==> config.mk <==
export PLATFORM = asap7
export DESIGN_NAME = alu_share_arbiter
export DESIGN_NICKNAME = d
export VERILOG_FILES = /design/src/rtl/alu_share_arbiter_pkg.sv /design/src/rtl/alu_rr_picker.sv /design/src/rtl/alu_share_arbiter.sv
export SDC_FILE = /design/constraint.sdc
export NUM_CORES = 1
export LEC_CHECK = 0
export BUFFER_PORTS_ARGS = -buffer_cell BUFx3_ASAP7_75t_R
export CAP_MARGIN = 0
export CELL_PAD_IN_SITES_DETAIL_PLACEMENT = 1
export CELL_PAD_IN_SITES_GLOBAL_PLACEMENT = 1
export CORE_MARGIN = 3
export CORE_UTILIZATION = 39
export CORNER = BC
export DETAILED_ROUTE_END_ITERATION = 10
export PLACE_DENSITY_LB_ADDON = 0.1
export SLEW_MARGIN = 20
export SYNTH_ARGS = -nofsm -noshare
export SYNTH_HDL_FRONTEND = slang
export SYNTH_SLANG_ARGS = --single-unit
==> constraint.sdc <==
# times in ps, capacitances in fF
create_clock -name clk -period 540 [get_ports clk]
set_input_delay 108 -clock clk [delete_from_list [all_inputs] [get_ports clk]]
set_output_delay 108 -clock clk [all_outputs]
set_load 3 [all_outputs]
==> src/rtl/alu_share_arbiter_pkg.sv <==
// Shared ALU control encodings and helpers for the two-port ALU share arbiter.
package alu_share_arbiter_pkg;

  localparam int W_DEFAULT = 32;

  localparam logic [2:0] ALU_AND = 3'b000;
  localparam logic [2:0] ALU_OR  = 3'b001;
  localparam logic [2:0] ALU_ADD = 3'b010;
  localparam logic [2:0] ALU_SUB = 3'b110;

  function automatic logic ctrl_legal(input logic [2:0] ctrl);
    return (ctrl == ALU_AND) || (ctrl == ALU_OR) || (ctrl == ALU_ADD) || (ctrl == ALU_SUB);
  endfunction

endpackage

==> src/rtl/alu_rr_picker.sv <==
// Two-way round-robin picker: on a tie the port that did not win last time is granted.
module alu_rr_picker (
  input  logic valid0,
  input  logic valid1,
  input  logic last_grant,
  output logic grant,
  output logic any
);

  always_comb begin
    any = valid0 | valid1;
    if (valid0 && valid1) grant = ~last_grant;
    else                  grant = valid1;
  end

endmodule

==> src/rtl/alu_share_arbiter.sv <==
// Shares one external combinational ALU between the EX stage (port 0) and the
// branch/address unit (port 1): operand register -> response register pipeline.
module alu_share_arbiter
  import alu_share_arbiter_pkg::*;
#(
  parameter int W = W_DEFAULT
) (
  input  logic         clk,
  input  logic         rst_n,
  input  logic         req0_valid,
  output logic         req0_ready,
  input  logic [W-1:0] req0_a,
  input  logic [W-1:0] req0_b,
  input  logic [2:0]   req0_ctrl,
  input  logic         req1_valid,
  output logic         req1_ready,
  input  logic [W-1:0] req1_a,
  input  logic [W-1:0] req1_b,
  input  logic [2:0]   req1_ctrl,
  output logic [W-1:0] alu_a,
  output logic [W-1:0] alu_b,
  output logic [2:0]   alu_ctrl,
  input  logic [W-1:0] alu_result,
  input  logic         alu_zero,
  output logic         resp_valid,
  input  logic         resp_ready,
  output logic         resp_id,
  output logic [W-1:0] resp_result,
  output logic         resp_zero,
  output logic         resp_err
);

  logic         op_valid;
  logic         op_id;
  logic         op_err;
  logic         last_grant;
  logic         grant;
  logic         pick_any;
  logic         stall;
  logic         advance;
  logic         accept;
  logic [W-1:0] sel_a;
  logic [W-1:0] sel_b;
  logic [2:0]   sel_ctrl;

  alu_rr_picker u_picker (
    .valid0     (req0_valid),
    .valid1     (req1_valid),
    .last_grant (last_grant),
    .grant      (grant),
    .any        (pick_any)
  );

  assign stall   = resp_valid & ~resp_ready;
  assign advance = ~op_valid | ~stall;

  // Readies are masked while reset is held so no requester sees a phantom accept.
  assign req0_ready = rst_n & advance & pick_any & ~grant & req0_valid;
  assign req1_ready = rst_n & advance & pick_any &  grant & req1_valid;
  assign accept     = req0_ready | req1_ready;

  always_comb begin
    sel_a    = grant ? req1_a    : req0_a;
    sel_b    = grant ? req1_b    : req0_b;
    sel_ctrl = grant ? req1_ctrl : req0_ctrl;
  end

  always_ff @(posedge clk or negedge rst_n) begin
    if (!rst_n) begin
      op_valid   <= 1'b0;
      op_id      <= 1'b0;
      op_err     <= 1'b0;
      last_grant <= 1'b1;
      alu_a      <= '0;
      alu_b      <= '0;
      alu_ctrl   <= '0;
    end else if (advance) begin
      if (accept) begin
        op_valid   <= 1'b1;
        op_id      <= grant;
        last_grant <= grant;
        alu_a      <= sel_a;
        alu_b      <= sel_b;
        // Illegal codes run a harmless ADD; the result is masked at capture.
        alu_ctrl   <= ctrl_legal(sel_ctrl) ? sel_ctrl : ALU_ADD;
        op_err     <= ~ctrl_legal(sel_ctrl);
      end else begin
        op_valid <= 1'b0;
      end
    end
  end

  always_ff @(posedge clk or negedge rst_n) begin
    if (!rst_n) begin
      resp_valid  <= 1'b0;
      resp_id     <= 1'b0;
      resp_result <= '0;
      resp_zero   <= 1'b0;
      resp_err    <= 1'b0;
    end else if (op_valid && !stall) begin
      resp_valid  <= 1'b1;
      resp_id     <= op_id;
      resp_result <= op_err ? '0 : alu_result;
      resp_zero   <= op_err ? 1'b1 : alu_zero;
      resp_err    <= op_err;
    end else if (resp_valid && resp_ready) begin
      resp_valid <= 1'b0;
    end
  end

endmodule

==> impl_metrics.env, run 1 <==
export IMPL_status="finished, final reports clean"
export IMPL_grt_pass1_vias=6098
export IMPL_grt_total_usage=0.0823
export IMPL_crit_buf_inv=3
export IMPL_synthXorXnorAreaFrac=0
export IMPL_worst_slew_pin_slew_ps=190
export IMPL_maxCapViolations=0
export IMPL_synthSimpleGateAreaFrac=0.0674
export IMPL_rsz0062_at_grt="false"
export IMPL_holdCritStartpoint="resp_valid"
export IMPL_hpwl_um=2200
export IMPL_slowest_stage="OAI21x1"
export IMPL_drive_above_1_share=0.467
export IMPL_critPathLaunch="req0_valid"
export IMPL_cts_tree="done"
export IMPL_p_per_area_nw_per_um2=9390
export IMPL_pre_cts_slack_ps=153
export IMPL_p_total_uw=958
export IMPL_worstSetupStartpointType="input port"
export IMPL_post_route_min_period_ps=395
export IMPL_cp_data_required_time_ps=432
export IMPL_cp_max_fo=56
export IMPL_synth_cell_type_count=24
export IMPL_root_buffer="BUFx4"
export IMPL_p_leak_nw=47.1
export IMPL_gp_congestion=0.557
export IMPL_via_per_inst=6.70
export IMPL_ir_drop_v=0.00195
export IMPL_finalWorstSetupSlack_ps=145
export IMPL_wl_per_cell_um=2.94
export IMPL_dr_total_vias=6100
export IMPL_synth_seq_area_share=0.568
export IMPL_diodes=0
export IMPL_post_cts_resized=0
export IMPL_ys_ff_latch=107
export IMPL_worst_r2r_setup_slack_ps=261
export IMPL_crit_path_max_incr_delay_ps=47
export IMPL_htreeDepth=3
export IMPL_grt_pass1_wl_um=3840
export IMPL_die_area_um2=381
export IMPL_synth_compound_area_frac=0.256
export IMPL_boundaryPins=277
export IMPL_synth_area_leader_cell="DFFASRHQNx1"
export IMPL_post_synth_fa_ha_maj_area_fraction=0
export IMPL_path_class="in -> out"
export IMPL_overflow=0
export IMPL_avgSynthCellArea_um2=0.159
export IMPL_cts_buffers=9
export IMPL_cts_setup_buffers=0
export IMPL_crit_family="buffers and inverters"
export IMPL_fp_row_count=49
export IMPL_drc_errors=0
export IMPL_core_um2=179
export IMPL_netlist_top_cells_area="DFFASRHQNx1 (57%), AO222x2 (13%), INVx1 (6.8%)"
export IMPL_synth_comb_area_leader="compound AO/OA/AOI/OAI gates"
export IMPL_clock_sinks=107
export IMPL_clk_latency_ps=49
export IMPL_cp_common_cell="BUFx3"
export IMPL_clock_path_buffers=2
export IMPL_grt_max_degree=110
export IMPL_yosys_warnings=1
export IMPL_slew_headroom=0.406
export IMPL_portBuffers=276
export IMPL_fin_util=0.572
export IMPL_cts_hold_buf=0
export IMPL_setup_tns_ps=0
export IMPL_routed_wl_um=2680
export IMPL_skew_ps=3.49
export IMPL_setup_viol_count_final=0
export IMPL_start_util=0.400
export IMPL_clkTransAtPathRegs_ps=22
export IMPL_dr_first_iter_drc_count=134
export IMPL_fin_nets=982
export IMPL_fmax_mhz=2530
export IMPL_crit_path_end_kind="output pin"
export IMPL_hold_path_class="reg -> reg"
export IMPL_die_w_um=19.5
export IMPL_slew_viol_final=0
export IMPL_synth_area_um2=71.4
export IMPL_netlist_instances=448
export IMPL_die_y_um=19.5
export IMPL_area_growth_pct=43.0
export IMPL_fin_crit_sh=0.731
export IMPL_netlist_area_leader_share=0.568
export IMPL_r2r_start="op_valid"
export IMPL_drt_first_pass_iters=4
export IMPL_cp_arrival_ps=287
export IMPL_ant_nets=0
export IMPL_worstPathCellList="BUFx3, INVx1, OAI21x1, AND2x4, BUFx3"
export IMPL_hold_viol_final=0
-- worst paths after layout --
kind | cells past startpoint | to
min reg2reg | 1 | resp_valid
min | 1 | resp_valid
max | 5 | req0_ready
min in group asynchronous | 2 | op_id
max in group asynchronous | 2 | last_grant
max reg2reg | 4 | alu_b[25]
-- area by class of cell --
type                    instances  area [µm²]
inverters                     111        4.86
multi-input cells             195        23.1
repair buffers                279        24.5
fillers                      1306        76.5
tie cells                     107        4.68
clock inverters                 3       0.248
clock buffers                  11        1.39
flip-flops and latches        107        40.6
well taps                      98        2.86
-- metrics by stage --
step,hold WS [ps],cells,cell area (µm²)
2_1_floorplan,42.2,554,76.0
3_3_place_gp,43.6,897,100
3_5_place_dp,44.2,897,100
4_1_cts,44.4,911,102
5_1_grt,46.0,911,102
6_report,44.1,911,102
-- cells in the final DEF, fill, tap and decap left out, types with 2 or more instances in the layout --
cell type	synthesis	layout
AO21x1	55	55
OAI21x1	3	3
BUFx3	2	278
NAND2x1	2	2
TIEHIx1	1	107
OR3x1	5	5
OA211x2	11	11
INVx3	0	2
AND3x1	34	34
INVx1	111	111
AND2x4	2	2
BUFx4	0	9
NOR2x1	4	4
AND4x1	3	3
OA21x2	14	14
DFFASRHQNx1	107	107
AO222x2	55	55
BUFx12	0	2
-- kinds of logic after synthesis --
group	Yosys count
flops	107
simple gates	53
other cells	1
compound gates	142
buf+inv	145
-- cell usage after synthesis --
library cell,count
AND2x4,2
AO31x2,1
INVx1,111
AND2x2,1
NOR2x1,4
OA21x2,14
AOI211x1,1
NAND2x1,2
AO21x1,55
OAI21x1,3
OA211x2,11
AND3x1,34
BUFx2,27
DFFASRHQNx1,107
OR3x2,1
AO32x1,1
OR3x1,5
BUFx6f,5
AO222x2,55
AND4x1,3
OR2x2,1
OA31x2,1
TIEHIx1,1
BUFx3,2
-- state kept, by name (all words and copies together) (netlist names) --
name         count
alu_b           32
op_err           1
alu_a           32
resp_valid       1
resp_zero        1
resp_id          1
resp_err         1
alu_ctrl         3
resp_result     32
last_grant       1
op_id            1
op_valid         1
-- metal layers --
metal / GRT usage / vias up / wire length, µm
M1: - / 2185 / -
M2: 0.133 / 3250 / 770
M3: 0.139 / 455 / 1060
M4: 0.0700 / 210 / 459
M5: 0.0724 / 0 / 394
M6: 0 / 0 / 0
M7: 0 / - / 0
-- power breakdown --
| group | internal, mW | switching (mW) |
|---|---|---|
| Clock | 0.0686 | 0.0975 |
| Combinational | 0.209 | 0.207 |
| Sequential | 0.345 | 0.0309 |
Note: power is estimated with default switching activity, not from simulation.
==> inputs of run 2 (changes only) <==
--- a/config.mk
+++ b/config.mk
@@ -10,7 +10,7 @@
 export CELL_PAD_IN_SITES_DETAIL_PLACEMENT = 1
 export CELL_PAD_IN_SITES_GLOBAL_PLACEMENT = 1
 export CORE_MARGIN = 3
-export CORE_UTILIZATION = 39
+export CORE_UTILIZATION = 33
 export CORNER = BC
 export DETAILED_ROUTE_END_ITERATION = 10
 export PLACE_DENSITY_LB_ADDON = 0.1
==> constraint.sdc (replaced) <==
# times in ps, capacitances in fF
create_clock -name clk -period 321 [get_ports clk]
set_input_delay 64.2 -clock clk [delete_from_list [all_inputs] [get_ports clk]]
set_output_delay 64.2 -clock clk [all_outputs]
set_load 3 [all_outputs]
==> run 2 against run 1 <==
  * First-iteration DRC count up 22%
  * Count of clock-buffer cells in the layout up 2
  * Sequential cell count stayed put
  * Wire length grew 2.7%
  * Via count rose by 0.62%
  * Critical endpoint unchanged
  * Combinational power is 70% higher
  * Register-to-register slack worse by 190 ps
  * Core utilization shrank 8.0 points
  * Global-route usage shrank 0.73 points
==> impl_metrics.env, run 2 (synthesis results as in run 1) <==
export IMPL_drc_errors=0
export IMPL_area_growth_pct=44.2
export IMPL_seq_power_share=0.391
export IMPL_wl_per_cell_um=2.97
export IMPL_rsz0062_at_grt="false"
export IMPL_cp_max_fo=25
export IMPL_maxCapViolations=0
export IMPL_cts_buffers=9
export IMPL_clk_latency_ps=51
export IMPL_grt_pass1_vias=5948
export IMPL_routed_wl_um=2750
export IMPL_clock_sinks=107
export IMPL_dr_first_iter_drc_count=163
export IMPL_path_class="reg -> out"
export IMPL_cts_hold_buf=0
export IMPL_p_total_mw=1.60
export IMPL_combPwrFrac=0.442
export IMPL_via_per_inst=6.61
export IMPL_die_w_um=20.7
export IMPL_crit_buf_inv=1
export IMPL_worst_slew_pin_slew_ps=171
export IMPL_power_internal_mw=1.03
export IMPL_htreeDepth=3
export IMPL_final_cell_mix="BUFx3 (285), INVx1 (111), DFFASRHQNx1 (107), TIEHIx1 (107)"
export IMPL_cp_arrival_ps=235
export IMPL_crit_path_max_incr_delay_ps=60
export IMPL_fmax_mhz=3340
export IMPL_grt_max_degree=110
export IMPL_root_buffer="BUFx4"
export IMPL_worstSetupStartpointType="flop"
export IMPL_diodes=0
export IMPL_dr_total_vias=6138
export IMPL_wl_m4_um=449
export IMPL_post_cts_resized=0
export IMPL_cp_common_cell="AND2x4"
export IMPL_status="finished, final reports clean"
export IMPL_holdWs_ps=18.2
export IMPL_fin_nets=989
export IMPL_post_route_min_period_ps=299
export IMPL_start_util=0.341
export IMPL_clkTransAtPathRegs_ps=23
export IMPL_grt_total_usage=0.0750
export IMPL_hold_path_class="in -> reg"
export IMPL_p_per_area_nw_per_um2=15600
export IMPL_core_um2=209
export IMPL_die_y_um=20.7
export IMPL_hpwl_um=2270
export IMPL_slowest_stage="DFFASRHQNx1"
export IMPL_m3_length_um=1110
export IMPL_crit_family="simple AND/OR/NAND/NOR gates"
export IMPL_slew_headroom=0.466
export IMPL_cts_setup_buffers=0
export IMPL_cts_tree="done"
export IMPL_switching_share=0.355
export IMPL_setup_viol_count_final=0
export IMPL_ir_drop_v=0.00323
export IMPL_setup_tns_ps=0
export IMPL_p_leak_nw=47.4
export IMPL_clock_path_buffers=2
export IMPL_ant_nets=0
export IMPL_hold_viol_final=0
export IMPL_grt_pass1_wl_um=3890
export IMPL_drt_first_pass_iters=3
export IMPL_die_area_um2=429
export IMPL_gp_congestion=0.562
export IMPL_slew_viol_final=0
export IMPL_worstPathCellList="OR3x2, AND2x4, AND2x4, BUFx3"
export IMPL_clkPwrFrac=0.168
export IMPL_cp_data_required_time_ps=257
export IMPL_drive_above_1_share=0.473
export IMPL_reg_top3="alu_a x32, alu_b x32, resp_result x32"
export IMPL_fp_row_count=53
export IMPL_boundaryPins=277
export IMPL_fin_crit_sh=0.932
export IMPL_overflow=0
export IMPL_skew_ps=4.48
export IMPL_crit_path_end_kind="output pin"
export IMPL_portBuffers=276
export IMPL_mostFrequentLayoutCell="BUFx3"
export IMPL_p_switching_uw=569
export IMPL_m2_length_um=825
[run 2: per-stage QoR]
stage,worst slack [ps],area (µm²),util,cells
6_report,21.8,103,0.491,928
5_1_grt,9.95,103,0.491,928
4_1_cts,18.1,103,0.491,928
3_5_place_dp,60.6,101,0.484,912
3_3_place_gp,62.1,101,0.484,912
2_1_floorplan,100,76.0,-,554
[run 2: routing by layer]
layer,vias up,track usage,part of all wire
M5,4,0.0575,0.13
M4,208,0.0639,0.16
M7,-,0,0
M6,0,0,0
M3,417,0.130,0.40
M2,3308,0.125,0.30
M1,2201,-,-
[run 2: path summary, 6_finish.rpt]
kind	from	to	slack [ps]	cells after the start
worst max-delay path	op_valid	req0_ready	22	4
min in group asynchronous	rst_n	op_err	33	2
worst min-delay path	resp_ready	resp_valid	18	2
worst min register to register	resp_valid	resp_valid	44	1
worst max register to register	op_valid	alu_b[16]	69	5
max in group asynchronous	rst_n	last_grant	225	2
[run 2: power groups by stage]
stage | sequential [mW] | clock [mW] | combinational (mW)
6_report | 0.626 | 0.269 | 0.708
4_1_cts | 0.627 | 0.274 | 0.721
3_3_place_gp | 0.639 | 0 | 0.712
5_1_grt | 0.632 | 0.288 | 0.745
3_5_place_dp | 0.641 | 0 | 0.719
2_1_floorplan | 0.628 | 0 | 0.426
[run 2: area by class of cell]
type | count | area (µm²)
Timing Repair Buffer | 286 | 25.1
Tie cell | 107 | 4.68
Clock inverter | 3 | 0.277
Clock buffer | 13 | 1.31
Fill cell | 1435 | 107
Multi-Input combinational cell | 195 | 23.1
Tap cell | 106 | 3.09
Sequential cell | 107 | 40.6
Inverter | 111 | 4.86
[run 2: worst reg2reg max path, delay by kind of cell (launching register included)]
family | cells | stage delay (ps)
and+or+nand+nor | 3 | 100
AOI/OAI and AO/OA | 1 | 51
DFF | 1 | 60
buffers and inverters | 1 | 37
==> inputs of run 3 (changes only) <==
--- a/config.mk
+++ b/config.mk
@@ -10,8 +10,9 @@
 export CELL_PAD_IN_SITES_DETAIL_PLACEMENT = 1
 export CELL_PAD_IN_SITES_GLOBAL_PLACEMENT = 1
 export CORE_MARGIN = 3
-export CORE_UTILIZATION = 33
+export CORE_UTILIZATION = 34
 export CORNER = BC
+export CTS_BUF_LIST = BUFx4_ASAP7_75t_R BUFx8_ASAP7_75t_R
 export DETAILED_ROUTE_END_ITERATION = 10
 export PLACE_DENSITY_LB_ADDON = 0.1
 export SLEW_MARGIN = 20
==> run 3 against run 2 <==
  * Count of clock-buffer cells in the layout decreased by 3
  * Critical path type unchanged
  * Clock power grew 3%
  * Combinational power is essentially flat
  * Critical path depth stayed put
  * Power up 0.66%
  * Worst hold slack got worse by 1.1 ps
==> impl_metrics.env, run 3 (synthesis results as in run 1) <==
export IMPL_p_per_area_nw_per_um2=15600
export IMPL_clock_path_buffers=2
export IMPL_diodes=0
export IMPL_drive_above_1_share=0.473
export IMPL_post_cts_resized=0
export IMPL_mostFrequentLayoutCell="BUFx3"
export IMPL_hpwl_um=2230
export IMPL_hold_viol_final=0
export IMPL_start_util=0.353
export IMPL_cts_hold_buf=0
export IMPL_drc_errors=0
export IMPL_m3_length_um=977
export IMPL_cts_buffers=9
export IMPL_overflow=0
export IMPL_boundaryPins=277
export IMPL_maxCapViolations=0
export IMPL_cts_tree="done"
export IMPL_fp_row_count=52
export IMPL_core_um2=202
export IMPL_wl_per_cell_um=2.95
export IMPL_worst_r2r_setup_slack_ps=70
export IMPL_die_w_um=20.5
export IMPL_cp_data_required_time_ps=257
export IMPL_slew_headroom=0.607
export IMPL_cp_arrival_ps=244
export IMPL_grt_pass1_wl_um=3820
export IMPL_holdWs_ps=17.1
export IMPL_cts_setup_buffers=0
export IMPL_dr_total_vias=6137
export IMPL_drt_first_pass_iters=4
export IMPL_fillers=1375
export IMPL_via_per_inst=6.63
export IMPL_wl_m4_um=506
export IMPL_routed_wl_um=2730
export IMPL_clk_latency_ps=52
export IMPL_reg_top3="alu_a x32, alu_b x32, resp_result x32"
export IMPL_fmax_mhz=3250
export IMPL_portBuffers=276
export IMPL_htreeDepth=3
export IMPL_clkTransAtPathRegs_ps=25
export IMPL_grt_total_usage=0.0759
export IMPL_slew_viol_final=0
export IMPL_final_cells=925
export IMPL_clock_sinks=107
export IMPL_skew_ps=5.04
export IMPL_crit_path_end_kind="output pin"
export IMPL_dp_cells=908
export IMPL_status="finished, final reports clean"
export IMPL_root_buffer="BUFx4"
export IMPL_gp_congestion=0.538
export IMPL_area_growth_pct=44.8
export IMPL_ir_drop_v=0.00356
export IMPL_grt_pass1_vias=6080
export IMPL_setup_viol_count_final=0
export IMPL_ant_nets=0
export IMPL_hold_path_class="in -> reg"
export IMPL_dr_first_iter_drc_count=125
export IMPL_cp_max_fo=24
export IMPL_die_y_um=20.5
export IMPL_p_leak_nw=47.8
export IMPL_worst_slew_pin_slew_ps=126
export IMPL_rsz0062_at_grt="false"
export IMPL_m2_length_um=812
export IMPL_die_area_um2=420
export IMPL_multiInputGateArea_um2=23.1
export IMPL_path_class="reg -> out"
export IMPL_fin_crit_sh=0.960
export IMPL_post_route_min_period_ps=308
export IMPL_final_cell_mix="BUFx3 (282), INVx1 (111), DFFASRHQNx1 (107), TIEHIx1 (107)"
export IMPL_worstSetupStartpointType="flop"
export IMPL_regArea_um2=40.6
export IMPL_grt_max_degree=110
export IMPL_setup_tns_ps=0
export IMPL_fin_nets=988
==> run 3: cell count changes in the layout (fill, tap and decap cells not counted), sizes merged <==
cell	before	now
INV	114	116
CKINVDC	0	1
BUF	299	295
==> run 3: power breakdown <==
| part | switching [mW] | total, mW | leakage [nW] | internal, mW |
|---|---|---|---|---|
| Sequential | 0.0459 | 0.625 | 12.3 | 0.579 |
| Clock | 0.182 | 0.278 | 1.28 | 0.0961 |
| Combinational | 0.355 | 0.710 | 34.2 | 0.355 |
| Total | 0.583 | 1.61 | 47.8 | 1.03 |
==> run 3: through the flow <==
stage	utilization	worst slack, ps	cell area, µm²	power, mW
final	0.511	12.8	103	1.61
after global routing	0.511	4.81	103	1.67
after CTS	0.509	18.8	103	1.63
after detailed placement	0.500	57.3	101	1.36
after global placement	0.500	61.9	101	1.35
after floorplan	-	100	76.0	1.05
==> run 3: critical path, cell delays in order (launching register included) <==
cell and delay (ps):
DFFASRHQNx1 60, OR3x2 48, AND2x4 25, AND2x4 21, BUFx3 24
==> run 3: routing by layer <==
metal  up-vias  GRT usage
M4         191     0.0683
M6           0          0
M3         467      0.117
M1        2199          -
M2        3278      0.130
M7           -          0
M5           2     0.0702
==> run 3: path summary, 6_finish.rpt <==
path	start	to	cells past startpoint
max in group asynchronous	rst_n	alu_b[21]	3
min in group asynchronous	rst_n	alu_b[30]	2
worst min register to register	resp_valid	resp_valid	1
worst min-delay path	resp_ready	resp_valid	2
worst max register to register	op_valid	alu_b[11]	4
worst max-delay path	op_valid	req0_ready	4
==> run 3: area by class of cell <==
type                            instances  share of cell area
Clock buffer                           10              0.0106
Clock inverter                          6             0.00762
Inverter                              111              0.0470
Multi-Input combinational cell        195               0.223
Sequential cell                       107               0.392
Tap cell                              104              0.0293
Tie cell                              107              0.0453
Timing Repair Buffer                  285               0.245
